<file path="src/rtl/fifo_write_arbiter.sv">
// fifo_write_arbiter: round-robin arbiter that shares one FIFO write port among
// num_req valid/ready producers. Each grant is held for bursts of up to burst_max words.
`default_nettype none

module fifo_write_arbiter #(
  parameter int width     = 8,
  parameter int num_req   = 4,
  parameter int burst_max = 4,
  parameter int id_width  = $clog2(num_req),
  parameter int cnt_width = $clog2(burst_max + 1)
) (
  input  logic                       clk,
  input  logic                       reset,
  input  logic [num_req-1:0]         req_valid,
  input  logic [num_req*width-1:0]   req_data,
  output logic [num_req-1:0]         req_ready,
  input  logic                       fifo_full,
  output logic                       fifo_write_en,
  output logic [width-1:0]           fifo_din,
  output logic [id_width-1:0]        grant_id
);

  localparam int id_w1 = id_width + 1;
  localparam logic [cnt_width-1:0] burst_last = cnt_width'(burst_max);
  localparam logic [id_width-1:0]  last_id    = id_width'(num_req - 1);

  typedef enum logic [0:0] {IDLE = 1'b0, LOCK = 1'b1} state_t;

  state_t                state, next_state;
  logic [id_width-1:0]   owner, next_owner;
  logic [id_width-1:0]   rr_ptr, next_rr_ptr;
  logic [cnt_width-1:0]  burst_cnt, next_burst_cnt;

  logic                  cand_found;
  logic [id_width-1:0]   cand;
  logic [id_w1-1:0]      scan_idx;
  logic                  xfer;
  logic [id_width-1:0]   xfer_id;

  function automatic logic [id_width-1:0] wrap_inc(input logic [id_width-1:0] x);
    return (x == last_id) ? '0 : x + 1'b1;
  endfunction

  // Scan rr_ptr, rr_ptr+1, ... modulo num_req; the index never reaches num_req.
  always_comb begin
    cand_found = 1'b0;
    cand       = '0;
    scan_idx   = '0;
    for (int k = 0; k < num_req; k++) begin
      scan_idx = {1'b0, rr_ptr} + id_w1'(k);
      if (scan_idx >= id_w1'(num_req))
        scan_idx = scan_idx - id_w1'(num_req);
      if (!cand_found && req_valid[scan_idx[id_width-1:0]]) begin
        cand_found = 1'b1;
        cand       = scan_idx[id_width-1:0];
      end
    end
  end

  always_comb begin
    next_state     = state;
    next_owner     = owner;
    next_rr_ptr    = rr_ptr;
    next_burst_cnt = burst_cnt;
    xfer           = 1'b0;
    xfer_id        = '0;
    if (!reset) begin
      case (state)
        IDLE: begin
          if (cand_found && !fifo_full) begin
            xfer    = 1'b1;
            xfer_id = cand;
            if (burst_max > 1) begin
              next_state     = LOCK;
              next_owner     = cand;
              next_burst_cnt = cnt_width'(1);
            end else begin
              next_rr_ptr = wrap_inc(cand);
            end
          end
        end
        LOCK: begin
          if (req_valid[owner]) begin
            if (!fifo_full) begin
              xfer    = 1'b1;
              xfer_id = owner;
              if (burst_cnt + 1'b1 == burst_last) begin
                next_state     = IDLE;
                next_rr_ptr    = wrap_inc(owner);
                next_burst_cnt = '0;
              end else begin
                next_burst_cnt = burst_cnt + 1'b1;
              end
            end
          end else begin
            // Owner dropped valid: give up the lock, costing one idle cycle.
            next_state     = IDLE;
            next_rr_ptr    = wrap_inc(owner);
            next_burst_cnt = '0;
          end
        end
        default: next_state = IDLE;
      endcase
    end
  end

  always_ff @(posedge clk or posedge reset) begin
    if (reset) begin
      state     <= IDLE;
      owner     <= '0;
      rr_ptr    <= '0;
      burst_cnt <= '0;
    end else begin
      state     <= next_state;
      owner     <= next_owner;
      rr_ptr    <= next_rr_ptr;
      burst_cnt <= next_burst_cnt;
    end
  end

  always_comb begin
    req_ready     = '0;
    fifo_write_en = xfer;
    fifo_din      = '0;
    grant_id      = '0;
    if (xfer) begin
      req_ready[xfer_id] = 1'b1;
      fifo_din           = req_data[xfer_id*width +: width];
      grant_id           = xfer_id;
    end
  end

endmodule

`default_nettype wire

</file>
<file path="config.mk">
export PLATFORM = asap7
export DESIGN_NAME = fifo_write_arbiter
export DESIGN_NICKNAME = d
export VERILOG_FILES = /design/src/rtl/fifo_write_arbiter.sv
export SDC_FILE = /design/constraint.sdc
export NUM_CORES = 1
export LEC_CHECK = 0
export ABC_AREA = 1
export BUFFER_PORTS_ARGS = -buffer_cell BUFx2_ASAP7_75t_R
export CORE_MARGIN = 1
export CORE_UTILIZATION = 28
export CORNER = TC
export DETAILED_ROUTE_END_ITERATION = 10
export PLACE_DENSITY_LB_ADDON = 0.25
export SYNTH_ARGS = -nofsm -noshare
export SYNTH_HDL_FRONTEND = slang
export SYNTH_SLANG_ARGS = --single-unit
</file>
<file path="constraint.sdc">
# times in ps, capacitances in fF
create_clock -name clk -period 700 [get_ports clk]
set_input_delay 140 -clock clk [delete_from_list [all_inputs] [get_ports clk]]
set_output_delay 140 -clock clk [all_outputs]
set_load 2 [all_outputs]
</file>
==> results of run 1 <==
-- flip-flops by register name (all words and copies together), names as in the netlist --
name	count
burst_cnt	3
owner	2
rr_ptr	2
state	1
-- routing by layer --
metal | track usage [%] | vias to the layer above | wire (microns)
M7 | 0 | - | 0
M6 | 0 | 0 | 0
M5 | 1.03 | 0 | 15
M4 | 1.56 | 17 | 67
M3 | 9.19 | 89 | 216
M2 | 12.3 | 1038 | 210
M1 | - | 826 | -
-- power by group --
| group | internal [uW] | switching (uW) |
|---|---|---|
| combinational | 63.8 | 107 |
| clock | 4.37 | 4.15 |
| sequential | 20.8 | 13.6 |
| total | 88.9 | 124 |
-- critical path, stage by stage, from the launching register on --
cell	delay (ps)
DFFASRHQNx1	116
NOR2x1	57
NOR2x2	21
NOR2x1	22
AOI21x1	44
OAI21x1	23
OAI21x1	16
BUFx3	53
NOR2x1	25
OAI21x1	17
AOI21x1	14
BUFx2	25
-- cell families after synthesis --
logic type                count (synthesis)  synth area share, %
DFF                                       8                 12.4
other                                     1                0.178
and+or+nand+nor                          80                 33.3
AOI/OAI and AO/OA                        79                 36.4
xor gates and xnor gates                  3                 2.02
buffers and inverters                    60                 15.7
-- per-stage QoR --
stage                     cells  util (%)  instance area [sq um]  setup slack, ps
final                       356      34.8                   29.7             77.4
after global routing        356      34.8                   29.7             54.0
after CTS                   356      34.8                   29.7             77.6
after detailed placement    353      34.5                   29.5             99.4
after global placement      353      34.5                   29.5              100
after floorplan             238         -                   24.9              193
-- worst max path at each step --
stage,start,end,slack (ps)
CTS,rr_ptr[0]$_DFFE_PP0P_,fifo_din[7],78
global placement,req_valid[2],fifo_din[7],100
floorplan,req_valid[2],fifo_din[0],193
finish,rr_ptr[0]$_DFFE_PP0P_,fifo_din[5],77
global route,rr_ptr[0]$_DFFE_PP0P_,fifo_din[0],54
detailed placement,req_valid[2],fifo_din[0],99
-- area by class of cell --
class | count | area [sq um] | area share (%)
inverters | 51 | 2.35 | 7.91
tie cells | 8 | 0.350 | 1.18
repair buffers | 56 | 4.13 | 13.9
multi-input cells | 162 | 17.6 | 59.4
flip-flops and latches | 8 | 3.03 | 10.2
well taps | 68 | 1.98 | 6.68
clock buffers | 3 | 0.219 | 0.737
-- cell usage in the layout (no fill, tap or decap), drive strengths merged --
cell type / count
OA21: 3
AO221: 1
AOI21: 35
AND2: 7
XNOR2: 1
OAI22: 1
XOR2: 2
DFFASRHQN: 8
AND3: 2
NAND3: 3
OAI21: 29
AO21: 10
BUF: 59
NOR2: 46
INV: 51
NAND2: 21
TIEHI: 8
OR5: 1
==> out/results.tsv, run 1 <==
metric	value	unit
status	finished clean	
Root Driver	BUFx2	
Critical Path Source Type	flip-flop	
share of flip-flops with an asynchronous set or reset	100	%
CTS Sinks	8	
Power Dens Cells	7190	nW/um^2
ys flop type	DFFASRHQNx1	
Synth Warn #	1	
Seq/Total Area, Yosys	12.4	%
overall power	213	uW
share of cells above drive strength 1	30.9	%
# DRC	0	
number of gates resized after CTS	0	
hold_buf cts	0	
num rows	34	
hpwl dp	431	microns
synth unique cells	27	
final setup vio count	0	
Static Leak	0.0209	uW
Final Max Tran Viols	0	
RePlAce Congestion	0.502	
Max-Cap Viols	0	
Reg-to-Reg End	owner[0]$_DFFE_PP0P_	
r2r startpoint	rr_ptr[0]$_DFFE_PP0P_	
first-pass GRT wire length	840	microns
leading cell types by total area after synthesis	AOI21x1, OAI21x1, DFFASRHQNx1, NOR2x1, INVx1	
total number of vias	1970	
Ports	54	
list of most frequent post-synthesis cells	INVx1, AOI21x1, NOR2x1	
global route overflow	0	
FMAX	1610	MHz
max_slew headroom	56.7	%
Reg2Reg Setup Slack	331	ps
Max H-tree Level	1	
worst-path fanout max	19	
worst min-delay path category	reg2reg	
Worst-Skew Late Latency	37	ps
CTS Buf Count	3	
Avg WL per Cell	1.43	microns
Setup TNS	0	ps
post-synthesis register bit count	8	
First DRT Iteration DRCs	23	
CTS max path bufs	2	
minimum clock period	623	ps
largest net degree at the start of global routing	20	
Core ar.	85.3	sq um
final hold slack	55.5	ps
hold depth	1	
Area Growth Syn to Fin	20.8	%
unrepaired setup endpoints after global routing	false	
area leader, netlist	AOI21x1	
clk_skew	2.36	ps
crit share post-route	88.9	%
Die Y	11.4	microns
CTS tree	built	
Register-to-Register Path Depth	8	
die area	129	sq um
Initial Utilization	28.8	%
Vias/cell	5.53	
drt pass-1 iters	2	
# fillers	484	
vias in the first global route	1917	
post-CTS setup buffer count	0	
worst path arrival time	483	ps
Cells after Synth	231	
Synth Area per Inst	0.106	sq um
fin nets	329	
synthesized area	24.6	sq um
All-Layer GR Usage	4.96	%
Final ANT Viol Nets	0	
chip width	11.4	microns
top-count cell post-synth	INVx1	
Slew @ Worst Pin	138	ps
Setup Crit Path Kind	reg2out	
diode count	0	
Worst-path clk slew	15	ps
hold_sp	burst_cnt[2]$_DFFE_PP0P_	
routed wire length	509	microns
post-synth top area share	16.6	%
hold-critical path endpoint	burst_cnt[2]$_DFFE_PP0P_	
Crit. End Element	primary output	
PortBufs	53	
Final Hold Vio Count	0	
worst path required time	560	ps
maximum VDD drop	1.41	mV
(Power assumes the default switching activity.)
==> run 2, diff against run 1 <==
--- a/config.mk
+++ b/config.mk
@@ -6,11 +6,11 @@
 export NUM_CORES = 1
 export LEC_CHECK = 0
 export ABC_AREA = 1
-export BUFFER_PORTS_ARGS = -buffer_cell BUFx2_ASAP7_75t_R
 export CORE_MARGIN = 1
 export CORE_UTILIZATION = 28
 export CORNER = TC
 export DETAILED_ROUTE_END_ITERATION = 10
+export DONT_BUFFER_PORTS = 1
 export PLACE_DENSITY_LB_ADDON = 0.25
 export SYNTH_ARGS = -nofsm -noshare
 export SYNTH_HDL_FRONTEND = slang
==> run 2 against run 1 <==
- utilization fell by 4.5 points
- cell area fell by 13%
- hold slack got worse by 0.64 ps
- sequential power fell by 4%
- cell count fell by 15%
- non-clock buffer count fell by 53
- global-route usage barely moved
- largest cell class unchanged
==> out/results.tsv, run 2 (synthesis results as in run 1) <==
metric	value	unit
worst-path fanout max	19	
Area Growth Syn to Fin	5.11	%
hold_buf cts	0	
number of flip-flops in the largest register	3	
Most flops, register	burst_cnt	
Vias/cell	5.63	
Slew @ Worst Pin	140	ps
Reg2Reg Setup Slack	331	ps
total number of vias	1706	
Setup Crit Path Kind	reg2out	
worst min-delay path category	reg2reg	
Worst-Skew Late Latency	37	ps
Root Driver	BUFx2	
hold_sp	burst_cnt[2]$_DFFE_PP0P_	
Avg WL per Cell	1.66	microns
max_slew headroom	56.1	%
CTS Buf Count	3	
r2r startpoint	rr_ptr[0]$_DFFE_PP0P_	
Final ANT Viol Nets	0	
Critical Path Source Type	flip-flop	
worst path required time	560	ps
Worst-path clk slew	15	ps
num rows	34	
RePlAce Congestion	0.509	
Crit. End Element	primary output	
most frequent cells in the layout	INVx1, AOI21x1, NOR2x1	
most common cell after layout, fill and taps aside	INVx1	
FMAX	1630	MHz
Register-to-Register Path Depth	10	
First DRT Iteration DRCs	20	
All-Layer GR Usage	4.91	%
CTS Sinks	8	
Clk pwr share	4.3	%
routed length on M2	202	microns
Reg power frac	16.2	%
crit share post-route	87.8	%
drt pass-1 iters	2	
overall power	203	uW
Placement Setup Slack	129	ps
Switching Fraction	60.0	%
Static Leak	0.0167	uW
fin worst setup slack	85.1	ps
Final Max Tran Viols	0	
CTS max path bufs	2	
clk_skew	2.37	ps
PortBufs	0	
Core ar.	85.3	sq um
# DRC	0	
share of cells above drive strength 1	15.3	%
Setup TNS	0	ps
WL M3	223	microns
routed wire length	502	microns
hpwl dp	430	microns
final setup vio count	0	
wire length on M4	66	microns
unrepaired setup endpoints after global routing	false	
Power Dens Cells	7860	nW/um^2
fin nets	276	
status	finished clean	
largest net degree at the start of global routing	20	
global route overflow	0	
Die Y	11.4	microns
NetSw	122	uW
Final Hold Vio Count	0	
hold depth	1	
CTS tree	built	
die area	129	sq um
Comb pwr share	79.5	%
Pint	81.1	uW
diode count	0	
critical path startpoint	rr_ptr[0]$_DFFE_PP0P_	
vias in the first global route	1662	
Initial Utilization	28.8	%
post-CTS setup buffer count	0	
minimum clock period	615	ps
number of gates resized after CTS	0	
largest registers	burst_cnt (3), owner (2), rr_ptr (2)	
# fillers	446	
Ports	54	
first-pass GRT wire length	805	microns
worst path arrival time	475	ps
maximum VDD drop	1.53	mV
Max-Cap Viols	0	
Core Util, Final	30.3	%
chip width	11.4	microns
Max H-tree Level	1	
## run 2: cell types whose count changed in the layout (fill, tap and decap cells not counted), sizes merged
cell  before  now
BUF       59    6
## run 2: stage by stage
| stage | instances | hold WS, ps | cell area (sq um) |
|---|---|---|---|
| finish | 303 | 54.8 | 25.8 |
| global route | 303 | 58.4 | 25.8 |
| CTS | 303 | 55.4 | 25.8 |
| detailed placement | 300 | 55.8 | 25.6 |
| global placement | 300 | 56.1 | 25.6 |
| floorplan | 238 | 53.6 | 24.9 |
## run 2: cell type report
cell class / instances / area, sq um / share of cell area [%]
clock buffers: 3 / 0.219 / 0.847
inverters: 51 / 2.35 / 9.10
multi-input cells: 162 / 17.6 / 68.2
flip-flops and latches: 8 / 3.03 / 11.8
well taps: 68 / 1.98 / 7.68
tie cells: 8 / 0.350 / 1.36
repair buffers: 3 / 0.262 / 1.02
## run 2: final timing paths
kind,to
setup reg to reg,owner[0]$_DFFE_PP0P_
min in group asynchronous,burst_cnt[1]$_DFFE_PP0P_
max in group asynchronous,owner[0]$_DFFE_PP0P_
hold reg to reg,burst_cnt[2]$_DFFE_PP0P_
setup / recovery,req_ready[0]
hold / removal,burst_cnt[2]$_DFFE_PP0P_
## run 2: power by group through the flow
stage	Clock, uW	Sequential, uW	Combinational (uW)
2_1_floorplan	0	27.6	168
3_3_place_gp	0	33.2	164
3_5_place_dp	0	33.2	163
4_1_cts	8.99	32.9	164
5_1_grt	9.61	33.8	171
6_report	8.70	32.8	161
## run 2: critical path, cell delays in order (launching register included)
cell	delay, ps
DFFASRHQNx1	99
BUFx3	49
INVx8	17
NOR2x2	16
NOR2x1	18
NOR2x1	22
AOI21x1	44
OAI21x1	23
OAI21x1	16
BUFx3	55
INVx1	35
AND3x1	31
## run 2: metal layers
layer,vias up,track usage (%),share of wire (%)
M7,-,0,0
M6,0,0,0
M5,0,0.861,2.0
M4,16,2.20,13
M3,82,9.43,44
M2,888,11.4,40
M1,720,-,-
==> run 3, diff against run 2 <==
--- a/config.mk
+++ b/config.mk
@@ -12,6 +12,7 @@
 export DETAILED_ROUTE_END_ITERATION = 10
 export DONT_BUFFER_PORTS = 1
 export PLACE_DENSITY_LB_ADDON = 0.25
+export REMOVE_ABC_BUFFERS = 1
 export SYNTH_ARGS = -nofsm -noshare
 export SYNTH_HDL_FRONTEND = slang
 export SYNTH_SLANG_ARGS = --single-unit
==> run 3 against run 2 <==
- hold slack improved by 0.57 ps
- fmax rose by 0.24%
- sequential power barely moved
- die area did not move
- register-to-register slack got worse by 4 ps
- first-iteration DRC count rose by 10%
- via count rose by 1.2%
- utilization did not move
- combinational power barely moved
- power rose by 0.23%
- global-route usage fell by 0.21 points
- clock-buffer cell count did not move
==> out/results.tsv, run 3 (synthesis results as in run 1) <==
metric	value	unit
number of gates resized after CTS	0	
post-CTS setup buffer count	0	
Reg area	3.03	sq um
RePlAce Congestion	0.552	
wire length on M4	63	microns
PortBufs	0	
All-Layer GR Usage	4.70	%
Placement Setup Slack	127	ps
worst stage delay on the critical path	100	ps
cell family with most CP delay	buffers and inverters	
most frequent cells in the layout	INVx1, AOI21x1, NOR2x1	
max_slew headroom	55.8	%
unrepaired setup endpoints after global routing	false	
Final Max Tran Viols	0	
worst path required time	560	ps
routed length on M2	200	microns
Worst-Skew Late Latency	38	ps
Setup TNS	0	ps
worst-path fanout max	19	
area of the multi-input gates	17.6	sq um
clk_skew	2.79	ps
largest registers	burst_cnt (3), owner (2), rr_ptr (2)	
largest net degree at the start of global routing	20	
CP Buf/Inv Count	4	
diode count	0	
Reg-to-Reg End	owner[0]$_DFFE_PP0P_	
Avg WL per Cell	1.63	microns
first-pass GRT wire length	781	microns
Crit. End Element	primary output	
num rows	34	
Area Growth Syn to Fin	5.11	%
hold_buf cts	0	
worst min-delay path category	reg2reg	
FMAX	1630	MHz
minimum clock period	613	ps
worst-path cell chain	BUFx3 > INVx8 > NAND2x2 > NAND2x1 > NOR2x2 > AOI21x1 > OAI21x1 > OAI21x1 > BUFx3 > INVx1 > AND3x1	
hpwl dp	418	microns
Initial Utilization	28.8	%
Reg2Reg Setup Slack	327	ps
Final ANT Viol Nets	0	
CTS max path bufs	2	
# DRC	0	
Power Dens Cells	7880	nW/um^2
Slew @ Worst Pin	141	ps
WL M3	223	microns
number of flip-flops in the largest register	3	
CTS Buf Count	3	
share of cells above drive strength 1	15.3	%
hold depth	1	
Slowest-stage cell, CP	DFFASRHQNx1	
Core ar.	85.3	sq um
CTS Sinks	8	
maximum VDD drop	1.38	mV
Max H-tree Level	1	
worst path arrival time	473	ps
status	finished clean	
Worst-path clk slew	17	ps
final setup vio count	0	
die area	129	sq um
Register-to-Register Path Depth	10	
global route overflow	0	
routed wire length	495	microns
hold_sp	burst_cnt[2]$_DFFE_PP0P_	
crit share post-route	87.6	%
most common cell after layout, fill and taps aside	INVx1	
Static Leak	0.0167	uW
Max-Cap Viols	0	
drt pass-1 iters	2	
vias in the first global route	1670	
Ports	54	
Core Util, Final	30.3	%
hold-critical path endpoint	burst_cnt[2]$_DFFE_PP0P_	
r2r startpoint	rr_ptr[0]$_DFFE_PP0P_	
total number of vias	1726	
Final Hold Vio Count	0	
CTS tree	built	
chip width	11.4	microns
# fillers	461	
Vias/cell	5.70	
Root Driver	BUFx2	
final hold slack	55.4	ps
Die Y	11.4	microns
Layout Cells excl Fill	303	
fin nets	276	
fin worst setup slack	86.6	ps
Most flops, register	burst_cnt	
DP Cell Count	300	
First DRT Iteration DRCs	22	
Setup Crit Path Kind	reg2out	
Critical Path Source Type	flip-flop	
run 3: cell counts in the layout (fill, tap and decap cells not counted):
Identical to the previous run, type by type.
run 3: area by class of cell:
class | instances | share of cell area (%)
flip-flops and latches | 8 | 11.8
inverters | 51 | 9.10
well taps | 68 | 7.68
tie cells | 8 | 1.36
repair buffers | 3 | 1.02
clock buffers | 3 | 0.847
multi-input cells | 162 | 68.2
run 3: worst reg2reg max path, stage delays in order, from the launching register on:
cell         delay, ps
DFFASRHQNx1        100
BUFx3               49
NAND2x1             21
INVx1               20
NOR2x1              15
NAND2x1             26
NOR2x1              27
NAND2x1             17
NAND2x1             15
NAND2x2             48
OAI21x1             26
run 3: where the power goes:
| group | internal [uW] | leakage, uW | switching [uW] |
|---|---|---|---|
| Clock | 4.39 | 0.000205 | 4.54 |
| Combinational | 56.0 | 0.0151 | 105 |
| Sequential | 20.7 | 0.00133 | 12.2 |
| Total | 81.1 | 0.0167 | 122 |
run 3: worst max path at each step:
stage / cells past startpoint / from / end / slack [ps]
after floorplan: 7 / req_valid[2] / req_ready[0] / 39
after global placement: 11 / rr_ptr[0]$_DFFE_PP0P_ / req_ready[0] / 135
after detailed placement: 11 / rr_ptr[0]$_DFFE_PP0P_ / req_ready[0] / 127
after CTS: 11 / rr_ptr[0]$_DFFE_PP0P_ / req_ready[0] / 85
after global routing: 11 / rr_ptr[0]$_DFFE_PP0P_ / req_ready[0] / 67
final: 11 / rr_ptr[0]$_DFFE_PP0P_ / req_ready[0] / 87
run 3: metal layers:
layer	vias up	track usage (%)	part of all wire, %
M7	-	0	0
M6	0	0	0
M5	0	0.430	1.6
M4	14	1.79	13
M3	70	9.53	45
M2	922	11.0	40
M1	720	-	-
run 3: through the flow:
stage	cell area, sq um	total power, uW
6_report	25.8	203
2_1_floorplan	23.3	181
3_3_place_gp	25.6	196
4_1_cts	25.8	206
3_5_place_dp	25.6	197
5_1_grt	25.8	214
